===== src/rtl/uart_pixel_loader.sv =====
// uart_pixel_loader: decodes SYNC/W/H/pixel packets from a UART byte stream into a flagged pixel stream.
// Define LOADER_CHECKSUM_EN to expect and verify a trailing XOR checksum byte.
module uart_pixel_loader #(
  parameter int FIFO_DEPTH = 16,
  parameter int MAX_DIM = 640,
  parameter int TIMEOUT_CLKS = 270000,
  parameter logic [7:0] SYNC_BYTE = 8'hA5
) (
  input  logic       clk,
  input  logic       rst,
  input  logic [7:0] rx_data,
  input  logic       rx_valid,
  output logic [7:0] pix_data,
  output logic       pix_valid,
  input  logic       pix_ready,
  output logic       pix_sof,
  output logic       pix_eol,
  output logic       pix_eof,
  output logic       frame_done,
  output logic       hdr_err,
  output logic       chk_err,
  output logic       timeout,
  output logic       overflow
);
  localparam int AW = $clog2(FIFO_DEPTH);
  localparam int GW = $clog2(TIMEOUT_CLKS);
`ifdef LOADER_CHECKSUM_EN
  typedef enum logic [1:0] {IDLE, HDR, PIX, CHK} state_t;
  logic [7:0] acc;
`else
  typedef enum logic [1:0] {IDLE, HDR, PIX} state_t;
  assign chk_err = 1'b0;
`endif
  state_t state;
  logic [1:0] hcnt;
  logic [7:0] h_lo;
  logic [15:0] w, h, col, row, h_new;
  logic [GW-1:0] gap;
  logic [10:0] mem [FIFO_DEPTH];
  logic [AW-1:0] wp, rp;
  logic [AW:0] cnt;
  logic push, pop, full, wr, sof, eol, eof;
  assign pix_valid = cnt != '0;
  assign {pix_sof, pix_eol, pix_eof, pix_data} = pix_valid ? mem[rp] : '0;
  always_comb begin
    h_new = {rx_data, h_lo};
    sof = col == '0 && row == '0;
    eol = col == w - 16'd1;
    eof = eol && row == h - 16'd1;
    push = state == PIX && rx_valid;
    full = cnt == (AW+1)'(FIFO_DEPTH);
    pop = pix_valid && pix_ready;
    wr = push && (!full || pop);
  end
  always_ff @(posedge clk)
    if (wr) mem[wp] <= {sof, eol, eof, rx_data};
  // Pixels that find the FIFO full are dropped; framing counters still advance below.
  always_ff @(posedge clk) begin
    if (rst) begin
      wp <= '0;
      rp <= '0;
      cnt <= '0;
      overflow <= 1'b0;
    end else begin
      if (wr) wp <= wp + AW'(1);
      if (pop) rp <= rp + AW'(1);
      cnt <= cnt + (AW+1)'(wr) - (AW+1)'(pop);
      if (push && !wr) overflow <= 1'b1;
    end
  end
  always_ff @(posedge clk) begin
    if (rst) begin
      state <= IDLE;
      hcnt <= '0;
      h_lo <= '0;
      w <= '0;
      h <= '0;
      col <= '0;
      row <= '0;
      gap <= '0;
      frame_done <= 1'b0;
      hdr_err <= 1'b0;
      timeout <= 1'b0;
`ifdef LOADER_CHECKSUM_EN
      acc <= '0;
      chk_err <= 1'b0;
`endif
    end else begin
      frame_done <= 1'b0;
      hdr_err <= 1'b0;
      timeout <= 1'b0;
`ifdef LOADER_CHECKSUM_EN
      chk_err <= 1'b0;
`endif
      if (rx_valid) begin
        gap <= '0;
        case (state)
          IDLE: if (rx_data == SYNC_BYTE) begin
            state <= HDR;
            hcnt <= '0;
          end
          HDR: begin
            hcnt <= hcnt + 2'd1;
            if (hcnt == 2'd0) w[7:0] <= rx_data;
            else if (hcnt == 2'd1) w[15:8] <= rx_data;
            else if (hcnt == 2'd2) h_lo <= rx_data;
            else begin
              h <= h_new;
              col <= '0;
              row <= '0;
`ifdef LOADER_CHECKSUM_EN
              acc <= '0;
`endif
              if (w == '0 || h_new == '0 || w > 16'(MAX_DIM) || h_new > 16'(MAX_DIM)) begin
                hdr_err <= 1'b1;
                state <= IDLE;
              end else state <= PIX;
            end
          end
          PIX: begin
            col <= eol ? '0 : col + 16'd1;
            if (eol) row <= row + 16'd1;
`ifdef LOADER_CHECKSUM_EN
            acc <= acc ^ rx_data;
            if (eof) state <= CHK;
`else
            if (eof) begin
              frame_done <= 1'b1;
              state <= IDLE;
            end
`endif
          end
`ifdef LOADER_CHECKSUM_EN
          CHK: begin
            frame_done <= 1'b1;
            chk_err <= rx_data != acc;
            state <= IDLE;
          end
`endif
          default: state <= IDLE;
        endcase
      end else if (state != IDLE) begin
        if (gap == GW'(TIMEOUT_CLKS - 1)) begin
          timeout <= 1'b1;
          state <= IDLE;
          gap <= '0;
        end else gap <= gap + GW'(1);
      end
    end
  end
endmodule


===== config.mk =====
export PLATFORM = ihp-sg13g2
export DESIGN_NAME = uart_pixel_loader
export DESIGN_NICKNAME = d
export VERILOG_FILES = /design/src/rtl/uart_pixel_loader.sv
export SDC_FILE = /design/constraint.sdc
export NUM_CORES = 1
export LEC_CHECK = 0
export ABC_AREA = 0
export BUFFER_PORTS_ARGS = -buffer_cell sg13g2_buf_2
export CORE_MARGIN = 17
export CORE_UTILIZATION = 60
export DETAILED_ROUTE_END_ITERATION = 16
export PLACE_DENSITY = 0.84
export SLEW_MARGIN = 15
export SYNTH_ARGS = -nofsm -noshare
export SYNTH_HDL_FRONTEND = slang
export SYNTH_SLANG_ARGS = --single-unit

===== constraint.sdc =====
create_clock -name clk -period 3 [get_ports clk]
set_input_delay 0.6 -clock clk [delete_from_list [all_inputs] [get_ports clk]]
set_output_delay 0.6 -clock clk [all_outputs]
set_load 0.1 [all_outputs]

# Word-level counts from Yosys, hierarchy flattened
# Memory sizes are Yosys's and may differ from the RTL's. A register that Yosys moved wholly into a read port is not among the register bits.
# Index checks and enable logic that the tools add are counted.
[word_totals] regBits=112 ramBits=176 in_bits=12 output_inout_bits=17 elab_cells=119 n_memories=1
[memory_table] memory="mem" depth=16 word_bits=11 read_ports=1 rd_clocked_by_memory_dff=1 wr=1 line="39" rtl="logic [10:0] mem [FIFO_DEPTH];"
[classes] add_sub_neg=10 n_lt_le_gt_ge=2 n_eq_ne=19 n_mux=28 bitwise_logic=7 reduce_logical=36
[op_table] op="$mux W16" n=5
[op_table] op="$logic_not A16 Y1" n=4
[op_table] op="$pmux W16 S2" n=2
[op_table] op="$add A16 B1 Y16 const B" n=2
[op_table] op="$eq A16 B16 Y1" n=2
[op_table] op="$gt A16 B10 Y1 const B" n=2
[op_table] op="$sub A16 B1 Y16 const B" n=2
[op_table] op="$mux W2" n=10
[op_table] op="$add A19 B1 Y19 const B" n=1
[op_table] op="$eq A19 B19 Y1 const B" n=1
[op_table] op="$mux W19" n=1
[op_table] op="$ne A3 B3 Y1 const B" n=5
[op_table] op="$reduce_and A5 Y1" n=3
[op_table] op="$mux W11" n=1
[op_table] op="$ne A2 B2 Y1 const B" n=5
[op_table] op="$reduce_bool A2 Y1" n=5
[op_table] op="$add A4 B1 Y4 const B" n=2
[op_table] op="$eq A8 B8 Y1 const B" n=1
[op_table] op="$mux W4" n=2
[op_table] op="$not A1 Y1" n=7
[op_table] op="$reduce_and A7 Y1" n=1
[op_table] op="$logic_and A1 B1 Y1" n=6
[op_table] op="$pmux W2 S3" n=1
[op_table] op="$reduce_and A3 Y1" n=2
[op_table] op="other kinds (17)" n=29

# Longest topological paths before layout
# Gate-level depths: netlist (run 1).
[depth] ltp_word=10 mapped_depth=13 ltp_nobuf=9

# Worst setup path before layout (run 1)
# Ideal clock, no wire load.
[synth_path] path_kind="register to output" start="reg (tool-made name)" end="out pix_data[0]" t_arrival_ns=1.755 required_ns=2.400 path_slack_ns=0.645 stages_incl_launch_ff=7 n_path_buf=2 path_cell_list="dfrbpq_1 buf_1 buf_1 mux4_1 mux2_1 a21oi_1 nor2_1"
[synth_rtl] item="end, declared" line="13" rtl="output logic [7:0] pix_data,"

# Worst setup path in the final report (run 1)
[layout_path] start="reg w[0]" end="mem mem[14][8]"
[layout_via] elab_chain_cells=3
[layout_rtl] item="start, declared" line="37" rtl="logic [15:0] w, h, col, row, h_new;"
[layout_rtl] item="start signal, assigned" line="104" rtl="if (hcnt == 2'd0) w[7:0] <= rx_data;"
[layout_rtl] item="$sub A16 B1 Y16" line="48" rtl="eol = col == w - 16'd1;"
[layout_rtl] item="$eq A16 B16 Y1" line="48"
[layout_rtl] item="$logic_and A1 B1 Y1" line="49" rtl="eof = eol && row == h - 16'd1;"
[layout_rtl] item="end, declared" line="39"
# No other way between the ends.

==> out/results.md, run 1 <==
| Stage | Result | This run |
| --- | --- | --- |
| floorplan | Die height | 247.5 um |
| pwr | Net switching power of the design | 1525 uW |
| pwr | Cell internal power dissipation | 7710 uW |
| timing | Setup-failing EPs final | 0 |
| pwr | Switch share | 0.1651 |
| place | Detailed-placement wirelength estimate | 35190 um |
| detailed routing | Iteration-0 DRC Markers | 774 |
| finish | Total area of multi-input combinational cells | 11580 um^2 |
| pwr | Sequential cell fraction of total power | 0.582 |
| global route | Global-route congestion overflow total | 0 |
| global route | Global-route Metal2 utilization | 0.2611 |
| detailed routing | TritonRoute pass-1 iters | 5 |
| finish | Area growth, synth to finish | 14.10% |
| timing | F_max | 0.3999 GHz |
| timing | Final-report max-slew violation count | 0 |
| floorplan | Width of the chip | 247.5 um |
| floorplan | Site Rows | 55 |
| flow run | MaxCap Viol Count | 0 |
| global route | Initial antenna violation count | 0 |
| synth | Post-synthesis sequential element count | 292 |
| min path | Classification of the worst-slack hold path | flop to flop |
| finish | Post-layout util | 0.7043 |
| worst setup path | Worst path arrival time | 2.66 ns |
| floorplan | Core region area | 44310 um^2 |
| worst setup path | Largest fanout on the critical path | 8 |
| floorplan | Initial core utilization | 0.6173 |
| timing | Final min period | 2.500 ns |
| cts | Hold bufs inserted after CTS | 0 |
| synth | Syn Std Cell Area | 27350 um^2 |
| pwr | Combinational share of power | 0.063 |
| cts | Number of instances resized during post-cts repair | 0 |
| place | Final weighted congestion in routability-driven placement | 0.4557 |
| timing | Max Clock Skew | 0.01078 ns |
| floorplan | Total number of tap cells | 0 |
| worst setup path | Type of the worst setup path | flop to flop |
| outcome | Outcome | complete, no violations |
| pwr | Total power density per cell area | 295.9 nW/um^2 |
| global route | Vias in the first global route | 10760 |
| cts | Number of buffers between clock root and the deepest sink | 3 |
| detailed routing | Residual DRC | 0 |
| pwr | Maximum ir drop on the vdd rail | 4686 uV |
| global route | Grt peak-use layer | Metal2 |
| synth | Mean post-synth cell area | 19.79 um^2 |
| pwr | Clock network fraction of design power | 0.354 |
| worst setup path | Crit path required time | 3.16 ns |
| cts | Clock transition time at the flip-flop clock pins of the worst setup and hold paths | 0.03 ns |
| timing | Setup Total Neg Slack | 0 ns |
| global route | Largest net degree at the start of global routing | 9 |
| worst setup path | Startpoint class of the critical path | flop |
| timing | Max-fanout violation count | 0 |
| synth | Sequential element share of the synthesized area | 0.5230 |
| global route | Metal4 Track Usage GR | 0.001274 |
| global route | Metal3 Resource Use GR | 0.1592 |
| worst setup path | Capturing element type of the critical path | flop |
| finish | Net count reported at finish | 1722 |
| timing | Hold Fails Final Rpt | 0 |
| cts | Inserted Clock Buffers | 46 |
| timing | Rel. slew slack | 0.7823 |
| detailed routing | Detailed-route via count | 10520 |
| global route | First-pass GRT wire length | 74790 um |
| floorplan | DIE AREA | 61260 um^2 |
| timing | Fraction of the cycle the final worst path needs | 0.8335 |
| finish | Fillers | 1876 |
| floorplan | Io pins | 29 |
| finish | Total area of sequential cells | 14300 um^2 |
| timing | RSZ-0062 raised after global routing | no |
| synth | Warning count from the yosys run | 1 |
| global route | GR Util All Layers | 0.1027 |
| cts | Later-pin clock latency in the skew report | 0.31 ns |
| place | I/O Buffers | 27 |
| cts | Setup bufs post-CTS | 0 |
| cts | Root buffer cell | buf_8 |
| finish | Fraction of final layout cells sized beyond drive strength 1 | 0.05491 |
| detailed routing | Antenna violation net count after detailed routing | 0 |
| detailed routing | Average vias per placed instance | 6.142 |
| synth | Post-synthesis cell type count | 40 |
| pwr | Static Leakage | 1.014 uW |
| cts | TritonCTS clock tree | built |
| cts | H-tree depth | 3 |
| timing | Worst slew pin tran | 0.5459 ns |
| synth | Post-synthesis instance total | 1382 |
| finish | Number of inserted diodes | 0 |
| detailed routing | Detailed Route WL | 47800 um |
| detailed routing | Routed WL per cell | 27.92 um |
| cts | Sinks on Clock Net | 292 |
-- sequential cells by signal, summed over array words and instances, names as in the netlist, named ones only --
signal,flops
h,16
gap,19
timeout,1
row,16
mem,176
hdr_err,1
hcnt,2
state,2
col,16
w,16
frame_done,1
h_lo,8
rp,4
overflow,1
cnt,5
wp,4
-- power by group through the flow --
stage	combinational (uW)	clock (uW)	sequential, uW
after floorplan	464	0	5400
after global placement	575	0	5420
after detailed placement	577	0	5420
after CTS	580	3290	5380
after global routing	635	3430	5380
final	584	3270	5380
-- kinds of logic (layout without fill, tap and decap cells) --
| kind of cell | after synthesis | after routing | synth area share |
|---|---|---|---|
| buf+inv | 171 | 210 | 0.05301 |
| xor+xnor | 73 | 73 | 0.03874 |
| other cells | 2 | 293 | 0.0005307 |
| compound gates | 141 | 141 | 0.04902 |
| mux | 211 | 211 | 0.1781 |
| flops | 292 | 292 | 0.5230 |
| simple gates | 492 | 492 | 0.1576 |
-- through the flow --
stage | setup WS [ns] | cells | instance area (um^2) | total power, uW | hold slack (ns)
after floorplan | 0.6449 | 1673 | 29460 | 5860 | 0.2618
after global placement | 0.6988 | 1662 | 29170 | 5993 | 0.2707
after detailed placement | 0.5409 | 1662 | 29170 | 5997 | 0.2769
after CTS | 0.4753 | 1712 | 31210 | 9242 | 0.2861
after global routing | 0.3512 | 1712 | 31210 | 9446 | 0.2985
final | 0.4996 | 1712 | 31210 | 9235 | 0.2862
-- synth_stat cells --
| library cell | count | area (um^2) |
|---|---|---|
| nor3_2 | 1 | 16.33 |
| mux4_1 | 52 | 1981 |
| dfrbpq_1 | 292 | 14300 |
| nand3b_1 | 7 | 88.91 |
| nor4_1 | 24 | 261.3 |
| or2_2 | 1 | 10.89 |
| nand2_1 | 165 | 1198 |
| nor2_1 | 102 | 740.3 |
| or3_1 | 5 | 63.50 |
| and3_1 | 8 | 101.6 |
| buf_8 | 8 | 188.7 |
| a221oi_1 | 3 | 43.55 |
| and4_1 | 6 | 87.09 |
| tiehi | 1 | 7.258 |
| xnor2_1 | 40 | 580.6 |
| mux2_2 | 3 | 59.88 |
| or3_2 | 1 | 14.52 |
| or2_1 | 3 | 27.22 |
| buf_2 | 11 | 99.79 |
| nand2b_1 | 27 | 244.9 |
| or4_1 | 13 | 188.7 |
| o21ai_1 | 57 | 517.1 |
| nand4_1 | 21 | 228.6 |
| nor2b_1 | 16 | 145.2 |
| a22oi_1 | 6 | 65.09 |
| inv_1 | 34 | 185.1 |
| a21oi_2 | 1 | 14.52 |
| or4_2 | 1 | 16.33 |
| and2_1 | 25 | 226.8 |
| buf_1 | 110 | 798.3 |
| nor4_2 | 4 | 87.09 |
| buf_16 | 2 | 90.72 |
| nand3_1 | 32 | 290.3 |
| a21o_1 | 8 | 101.6 |
| buf_4 | 6 | 87.09 |
| xor2_1 | 33 | 479.0 |
| a21oi_1 | 66 | 598.8 |
| mux2_1 | 156 | 2830 |
| tielo | 1 | 7.258 |
| nor3_1 | 30 | 272.2 |
-- worst max-delay path, stage by stage, from the launching register on --
cell	delay, ns
dfrbpq_1	0.23
nor4_2	0.34
nand4_1	0.39
or4_1	0.27
nand4_1	0.07
a21oi_2	0.12
or4_1	0.34
or3_1	0.28
buf_1	0.19
o21ai_1	0.13
-- cells in the final DEF (no fill, tap or decap), types with 5 or more instances in the layout --
cell type  instances
or3_1              5
mux4_1            52
and3_1             8
buf_1             94
mux2_1           156
a22oi_1            6
nor4_1            24
buf_16            40
or4_1             13
nand2b_1          27
o21ai_1           57
and4_1             6
nor2b_1           16
xor2_1            33
tiehi            292
a21oi_1           66
nor2_1           102
buf_2             32
nand4_1           21
nand3b_1           7
buf_8              9
nand2_1          165
a21o_1             8
nand3_1           32
nor3_1            30
inv_1             34
and2_1            25
xnor2_1           40
dfrbpq_1         292
-- metal layers --
layer	share of wire	wire (um)
Metal2	0.53	25460
Metal3	0.43	20580
Metal5	0.0017	79
Metal4	0.035	1681
-- area by class of cell --
type,instances,share of cell area
timing repair buffer,126,0.03116
tie,293,0.06814
clock inverter,1,0.0003488
inverter,34,0.005930
sequential,292,0.4584
multi-input combinational,917,0.3711
clock buffer,49,0.06494
-- worst paths after layout --
check,endpoint,depth (start not counted),from,slack [ns]
worst min-delay path,mem[1][8],2,mem[1][8],0.29
worst max-delay path,mem[14][8],9,w[0],0.50
worst min register to register,mem[1][8],2,mem[1][8],0.29
worst max register to register,mem[14][8],9,w[0],0.50
No activity file was read; power rests on OpenSTA's default activity.
==> inputs of run 2 (changes only) <==
--- a/config.mk
+++ b/config.mk
@@ -8,9 +8,9 @@
 export ABC_AREA = 0
 export BUFFER_PORTS_ARGS = -buffer_cell sg13g2_buf_2
 export CORE_MARGIN = 17
-export CORE_UTILIZATION = 60
+export CORE_UTILIZATION = 56
 export DETAILED_ROUTE_END_ITERATION = 16
-export PLACE_DENSITY = 0.84
+export PLACE_DENSITY = 0.82
 export SLEW_MARGIN = 15
 export SYNTH_ARGS = -nofsm -noshare
 export SYNTH_HDL_FRONTEND = slang
==> constraint.sdc (replaced) <==
create_clock -name clk -period 2.1 [get_ports clk]
set_input_delay 0.42 -clock clk [delete_from_list [all_inputs] [get_ports clk]]
set_output_delay 0.42 -clock clk [all_outputs]
set_load 0.1 [all_outputs]
==> run 2 against run 1 <==
Against the previous run: cell count is 2.6% higher; sequential share of layout area decreased by 1.1 points; critical path type is now flop to output port; wire length increased by 0.96%; hold slack worse by 0.0016 ns; register-to-register slack got worse by 0.38 ns; utilization shrank 3.1 points; largest power group unchanged; final area increased by 2.4%; total power rose by 44%; sequential power rose by 43%.
==> out/results.md, run 2 (synthesis results as in run 1) <==
| Stage | Result | This run | Change |
| --- | --- | --- | --- |
| outcome | Outcome | complete, no violations | unchanged |
| worst setup path | Startpoint class of the critical path | flop | unchanged |
| place | Detailed-placement wirelength estimate | 35920 um | was 35190 um |
| worst setup path | CP peak stage delay | 0.30 ns | was 0.39 ns |
| timing | F_max | 0.4991 GHz |  |
| finish | Fraction of final layout cells sized beyond drive strength 1 | 0.07057 | was 0.05491 |
| detailed routing | Average vias per placed instance | 6.097 | was 6.142 |
| pwr | Sequential cell fraction of total power | 0.578 | was 0.582 |
| worst setup path | Cell count of the worst reg-to-reg path | 11 | was 9 |
| worst setup path | Worst path arrival time | 1.58 ns | was 2.66 ns |
| pwr | Net switching power of the design | 2228 uW | was 1525 uW |
| worst setup path | Highest-delay cell along the critical path | mux4_1 | was nand4_1 |
| worst setup path | Endpoint of the worst-slack reg-to-reg timing path | mem[0][9] | was mem[14][8] |
| finish | Biggest registers after layout | mem: 176 flops, gap: 19 flops | unchanged |
| detailed routing | Residual DRC | 0 | unchanged |
| place | Dpl ws | 0.04090 ns | was 0.5409 ns |
| flow run | MaxCap Viol Count | 0 | unchanged |
| timing | Fraction of the cycle the final worst path needs | 0.9541 |  |
| worst setup path | Largest fanout on the critical path | 7 | was 8 |
| floorplan | Core region area | 47470 um^2 | was 44310 um^2 |
| finish | Area growth, synth to finish | 16.88% | was 14.10% |
| global route | Vias in the first global route | 10850 | was 10760 |
| finish | Net count reported at finish | 1767 | was 1722 |
| cts | Sinks on Clock Net | 292 | unchanged |
| worst setup path | Crit Reg-Reg Startpoint | w[1] | was w[0] |
| worst setup path | Critical Path Sink | pix_sof | was mem[14][8] |
| pwr | Cell internal power dissipation | 11080 uW | was 7710 uW |
| pwr | Switch share | 0.1673 | was 0.1651 |
| worst setup path | Type of the worst setup path | flop to output port | was flop to flop |
| finish | Register with the most flip-flops | mem | unchanged |
| detailed routing | TritonRoute pass-1 iters | 5 | unchanged |
| detailed routing | Detailed Route WL | 48260 um | was 47800 um |
| floorplan | Site Rows | 57 | was 55 |
| pwr | Static Leakage | 1.177 uW | was 1.014 uW |
| worst setup path | Capturing element type of the critical path | output port | was flop |
| finish | Highest-count cells in the layout ignoring fill and taps | 292 x tiehi, 290 x dfrbpq_1, 165 x nand2_1 | was 292 x dfrbpq_1, 292 x tiehi, 165 x nand2_1 |
| timing | Final min period | 2.004 ns |  |
| worst setup path | Buffers plus inverters on the worst setup path | 3 | was 1 |
| worst setup path | Worst path cell trace | buf_8 > buf_2 > mux4_1 > mux4_1 > and2_1 > buf_4 | was nor4_2 > nand4_1 > or4_1 > nand4_1 > a21oi_2 > or4_1 > or3_1 > buf_1 > o21ai_1 |
| pwr | Combinational share of power | 0.070 | was 0.063 |
| timing | Final-report max-slew violation count | 0 | unchanged |
| floorplan | Width of the chip | 255.0 um | was 247.5 um |
| cts | H-tree depth | 3 | unchanged |
| floorplan | Total number of tap cells | 0 | unchanged |
| timing | Setup-failing EPs final | 0 | unchanged |
| cts | Clock transition time at the flip-flop clock pins of the worst setup and hold paths | 0.02 ns | was 0.03 ns |
| cts | TritonCTS clock tree | built | unchanged |
| cts | Later-pin clock latency in the skew report | 0.31 ns | about the same |
| detailed routing | Antenna violation net count after detailed routing | 0 | unchanged |
| worst setup path | Most used cell, CP | mux4_1 |  |
| pwr | Maximum ir drop on the vdd rail | 5148 uV | was 4686 uV |
| place | Final weighted congestion in routability-driven placement | 0.4607 | was 0.4557 |
| worst setup path | Top cell family by delay on the critical path | multiplexers | was simple AND/OR/NAND/NOR gates |
| cts | Root buffer cell | buf_8 | unchanged |
| finish | Layout Cells excl Fill | 1757 | was 1712 |
| finish | Max reg flops | 176 | unchanged |
| floorplan | Io pins | 29 | unchanged |
| timing | Worst slew pin tran | 0.5225 ns | was 0.5459 ns |
| pwr | Total power density per cell area | 416.4 nW/um^2 | was 295.9 nW/um^2 |
| cts | Hold bufs inserted after CTS | 0 | unchanged |
| place | I/O Buffers | 27 | unchanged |
| floorplan | DIE AREA | 65020 um^2 | was 61260 um^2 |
| finish | Most common library cell in the layout ignoring fill and taps | tiehi |  |
| finish | Number of inserted diodes | 0 | unchanged |
| worst setup path | Worst path depth | 6 | was 9 |
| cts | Number of buffers between clock root and the deepest sink | 3 | unchanged |
| global route | Largest net degree at the start of global routing | 9 | unchanged |
| min path | Classification of the worst-slack hold path | flop to flop | unchanged |
| cts | Inserted Clock Buffers | 46 | unchanged |
| timing | Rel. slew slack | 0.7916 | was 0.7823 |
| timing | Max-fanout violation count | 0 | unchanged |
| place | Placed insts | 1693 | was 1662 |
| global route | Initial antenna violation count | 0 | unchanged |
| timing | Hold Fails Final Rpt | 0 | unchanged |
| detailed routing | Iteration-0 DRC Markers | 604 | was 774 |
| timing | Max Clock Skew | 0.008793 ns | was 0.01078 ns |
| floorplan | Initial core utilization | 0.5762 | was 0.6173 |
| worst setup path | Flop-to-flop setup slack | 0.12 ns | was 0.50 ns |
| pwr | Clock network fraction of design power | 0.353 | was 0.354 |
| floorplan | Die height | 255.0 um | was 247.5 um |
| timing | Final critical-path setup slack | 0.09640 ns | was 0.4996 ns |
| detailed routing | Routed WL per cell | 27.46 um | was 27.92 um |
| worst setup path | Crit path required time | 1.68 ns | was 3.16 ns |
| global route | First-pass GRT wire length | 75590 um | was 74790 um |
| global route | GR Util All Layers | 0.09758 | was 0.1027 |
| detailed routing | Detailed-route via count | 10710 | was 10520 |
| global route | Global-route congestion overflow total | 0 | unchanged |
-- run 2: cell types whose count changed in the layout (fill, tap and decap cells not counted), sizes merged --
cell,delta
buf,+45
-- run 2: repair_timing --
action                                  CTS  global route
setup buffers                             0            14
resized for setup                         2            10
endpoints found under the setup margin    3            59
pin swaps                                 0             8
endpoints found under the hold margin     0             0
-- run 2: tightest hold or removal path, cell delays in order (launching register included) --
cell,delay (ns)
dfrbpq_1,0.18
nand2_1,0.04
o21ai_1,0.04
-- run 2: power groups by stage --
stage               clock network, uW  registers, uW  logic (uW)
finish                           4700           7690         926
global route                     4910           7690        1000
CTS                              4720           7690         915
detailed placement                  0           7750         907
global placement                    0           7750         896
floorplan                           0           7710         672
-- run 2: per-layer routing --
metal	wire (um)	GRT usage
Metal2	26220	0.2526
Metal5	0	0
Metal3	20390	0.1479
Metal4	1639	0.0007967
-- run 2: worst min-delay path by stage --
stage | from | endpoint | slack (ns) | cells past startpoint
after CTS | mem[12][8] | mem[12][8] | 0.28 | 2
after global placement | mem[7][8] | mem[7][8] | 0.27 | 2
after detailed placement | mem[12][8] | mem[12][8] | 0.28 | 2
final | mem[7][9] | mem[7][9] | 0.28 | 2
after global routing | rst | w[2] | 0.28 | 2
after floorplan | mem[6][8] | mem[6][8] | 0.26 | 2
-- run 2: metrics by stage --
stage | TNS (ns) | util | power, uW | cell area (um^2) | hold slack (ns)
floorplan | 0 | - | 8380 | 29480 | 0.2618
global placement | 0 | 0.6272 | 8642 | 29770 | 0.2715
detailed placement | 0 | 0.6272 | 8656 | 29770 | 0.2772
CTS | 0 | 0.6703 | 13330 | 31820 | 0.2840
global route | -0.01697 | 0.6734 | 13600 | 31970 | 0.2799
finish | 0 | 0.6734 | 13310 | 31970 | 0.2847
-- run 2: final cells by class --
type	instances	area (um^2)
inverter	34	185.1
multi-input combinational	917	11610
clock buffer	49	2027
tie	293	2126
fill	2111	15500
timing repair buffer	171	1696
clock inverter	1	10.89
sequential	292	14310
==> inputs of run 3 (changes only) <==
==> constraint.sdc (replaced) <==
create_clock -name clk -period 1.6 [get_ports clk]
set_input_delay 0.32 -clock clk [delete_from_list [all_inputs] [get_ports clk]]
set_output_delay 0.32 -clock clk [all_outputs]
set_load 0.1 [all_outputs]
==> run 3 against run 2 <==
Against the previous run: the run now ends with negative setup slack unresolved; global-route usage increased by 0.65 points; first-iteration DRC count increased by 53%; die area unchanged; register-to-register slack got worse by 0.49 ns; cell count increased by 7.2%; utilization increased by 4.6 points; final area increased by 6.8%; clock skew decreased by 0.0016 ns; largest cell class unchanged.
==> out/results.md, run 3 (synthesis results as in run 1) <==
| Stage | Result | This run | Change |
| --- | --- | --- | --- |
| outcome | Outcome | complete, but fails checks | was complete, no violations |
| outcome | Violated checks | negative setup slack |  |
| detailed routing | Antenna violation net count after detailed routing | 0 | unchanged |
| detailed routing | Uppermost routed layer | Metal4 | unchanged |
| finish | Area growth, synth to finish | 24.78% | was 16.88% |
| place | Dpl ws | -0.2282 ns | was 0.04090 ns |
| worst setup path | Crit Reg-Reg Startpoint | h[8] | was w[1] |
| detailed routing | Iteration-0 DRC Markers | 923 | was 604 |
| finish | Highest-count cells in the layout ignoring fill and taps | 292 x tiehi, 287 x dfrbpq_1, 188 x buf_1 | was 292 x tiehi, 290 x dfrbpq_1, 165 x nand2_1 |
| timing | Final critical-path setup slack | -0.3721 ns | was 0.09640 ns |
| detailed routing | Detailed Route WL | 52260 um | was 48260 um |
| place | I/O Buffers | 27 | unchanged |
| finish | Fillers | 1881 | was 2111 |
| place | Detailed-placement wirelength estimate | 37560 um | was 35920 um |
| timing | Max Clock Skew | 0.007160 ns | was 0.008793 ns |
| pwr | Pwr Total | 17850 uW | was 13310 uW |
| pwr | Total power density per cell area | 523.0 nW/um^2 | was 416.4 nW/um^2 |
| finish | Biggest registers after layout | mem: 176 flops, gap: 19 flops | unchanged |
| place | Final weighted congestion in routability-driven placement | 0.4705 | was 0.4607 |
| worst setup path | Endpoint of the worst-slack reg-to-reg timing path | mem[3][8] | was mem[0][9] |
| worst setup path | Cell count of the worst reg-to-reg path | 10 | was 11 |
| pwr | Static Leakage | 1.108 uW | was 1.177 uW |
| pwr | Sequential cell fraction of total power | 0.566 | was 0.578 |
| global route | Global-route congestion overflow total | 0 | unchanged |
| worst setup path | Capturing element type of the critical path | flop | was output port |
| detailed routing | Average vias per placed instance | 6.056 | was 6.097 |
| worst setup path | Flop-to-flop setup slack | -0.37 ns | was 0.12 ns |
| cts | H-tree depth | 3 | unchanged |
| finish | Net count reported at finish | 1893 | was 1767 |
| pwr | Net switching power of the design | 3056 uW | was 2228 uW |
| worst setup path | Startpoint class of the critical path | flop | unchanged |
| floorplan | Width of the chip | 255.0 um | unchanged |
| pwr | Clock network fraction of design power | 0.347 | was 0.353 |
| timing | Setup-failing EPs final | 77 | was 0 |
| min path | Terminating pin of the worst hold path | w[5] | was mem[7][9] |
| worst setup path | Crit path required time | 1.74 ns | was 1.68 ns |
| detailed routing | Residual DRC | 0 | unchanged |
| cts | Inserted Clock Buffers | 46 | unchanged |
| detailed routing | Metal4 wire length | 2080 um | was 1639 um |
| worst setup path | Worst path arrival time | 2.12 ns | was 1.58 ns |
| floorplan | Initial core utilization | 0.5762 | unchanged |
| detailed routing | TritonRoute pass-1 iters | 5 | unchanged |
| cts | Hold bufs inserted after CTS | 0 | unchanged |
| timing | Max-fanout violation count | 0 | unchanged |
| min path | Classification of the worst-slack hold path | primary input to flop | was flop to flop |
| finish | Fraction of final layout cells sized beyond drive strength 1 | 0.1237 | was 0.07057 |
| floorplan | Site Rows | 57 | unchanged |
| min path | Startpoint of the worst hold path | rx_data[5] | was mem[7][9] |
| floorplan | Die height | 255.0 um | unchanged |
| worst setup path | Type of the worst setup path | flop to flop | was flop to output port |
| detailed routing | DRT Metal2 WL | 29310 um | was 26220 um |
| timing | Worst slew pin tran | 0.3943 ns | was 0.5225 ns |
| pwr | Combinational share of power | 0.087 | was 0.070 |
| timing | Final min period | 1.972 ns |  |
| finish | Max reg flops | 176 | unchanged |
| timing | Final-report max-slew violation count | 0 | unchanged |
| detailed routing | Routed WL per cell | 27.75 um | was 27.46 um |
| timing | F_max | 0.5071 GHz |  |
| timing | Fraction of the cycle the final worst path needs | 1.233 |  |
| floorplan | Core region area | 47470 um^2 | unchanged |
| floorplan | DIE AREA | 65020 um^2 | unchanged |
| cts | TritonCTS clock tree | built | unchanged |
| timing | Final worst hold slack | 0.2305 ns | was 0.2847 ns |
| cts | Later-pin clock latency in the skew report | 0.31 ns | about the same |
| pwr | Switch share | 0.1712 | was 0.1673 |
| global route | Vias in the first global route | 11540 | was 10850 |
| min path | Worst hold stages | 3 | was 2 |
| cts | Root buffer cell | buf_8 | unchanged |
| global route | First-pass GRT wire length | 80810 um | was 75590 um |
| global route | Largest net degree at the start of global routing | 9 | unchanged |
| timing | Rel. slew slack | 0.8427 | was 0.7916 |
| detailed routing | Wire length on Metal3 | 20870 um | was 20390 um |
| floorplan | Io pins | 29 | unchanged |
| pwr | Maximum ir drop on the vdd rail | 20370 uV | was 5148 uV |
| detailed routing | Detailed-route via count | 11400 | was 10710 |
| cts | Sinks on Clock Net | 292 | unchanged |
| cts | Number of buffers between clock root and the deepest sink | 3 | unchanged |
| timing | Hold Fails Final Rpt | 0 | unchanged |
| finish | Register with the most flip-flops | mem | unchanged |
| finish | Most common library cell in the layout ignoring fill and taps | tiehi | unchanged |
| cts | Clock transition time at the flip-flop clock pins of the worst setup and hold paths | 0.03 ns | was 0.02 ns |
| finish | Number of inserted diodes | 0 | unchanged |
| floorplan | Total number of tap cells | 0 | unchanged |
| global route | GR Util All Layers | 0.1041 | was 0.09758 |
| pwr | Cell internal power dissipation | 14790 uW | was 11080 uW |
| global route | Initial antenna violation count | 0 | unchanged |
| flow run | MaxCap Viol Count | 0 | unchanged |
| worst setup path | Largest fanout on the critical path | 8 | was 7 |
| timing | RSZ-0062 raised after global routing | yes |  |
## run 3: per-stage QoR
stage	cells	utilization	setup TNS (ns)	cell area [um^2]
2_1_floorplan	1673	-	-8.054	29780
6_report	1883	0.7190	-13.48	34130
3_5_place_dp	1804	0.6568	-9.520	31180
3_3_place_gp	1804	0.6568	-8.724	31180
4_1_cts	1867	0.7128	-9.473	33840
5_1_grt	1883	0.7190	-23.29	34130
## run 3: worst max-delay path, stage by stage (launching register included)
cell and delay [ns]:
dfrbpq_1 0.18, or4_1 0.21, or4_1 0.28, buf_2 0.12, nor4_2 0.16, nand3b_1 0.14, o21ai_1 0.06, a21oi_1 0.09
or3_2 0.26, buf_8 0.12, o21ai_1 0.18
## run 3: power groups by stage
stage	clock, uW	sequential [uW]	combinational, uW
floorplan	0	10100	899
CTS	6180	10100	1480
detailed placement	0	10200	1380
global placement	0	10200	1350
finish	6190	10100	1550
global route	6470	10100	1650
## run 3: layout make-up
cell class,count,area [um^2],share of cell area
Clock buffer,49,2027,0.05938
Inverter,34,186.9,0.005476
Tie cell,293,2126,0.06231
Clock inverter,1,10.89,0.0003190
Timing Repair Buffer,297,3596,0.1054
Multi-Input combinational cell,917,11870,0.3477
Sequential cell,292,14310,0.4194
## run 3: worst max path at each step
stage / startpoint / endpoint / slack [ns] / cells after the start
finish: h[8] / mem[3][8] / -0.37 / 10
global route: w[1] / mem[3][8] / -0.41 / 11
CTS: w[0] / mem[11][8] / -0.20 / 11
detailed placement: h[0] / mem[4][8] / -0.23 / 9
global placement: w[1] / frame_done / -0.20 / 10
floorplan: w[0] / mem[8][8] / -0.26 / 13
## run 3: repair_timing
item,CTS,global route
setup endpoints to repair,81,122
pin swaps,41,27
setup buffers,13,16
resized for setup,57,25
## run 3: per-layer routing
layer   vias up  global-route usage
Metal5        -                   0
Metal4        0                   0
Metal3      344              0.1522
Metal2     5279              0.2775
Metal1     5780                   -
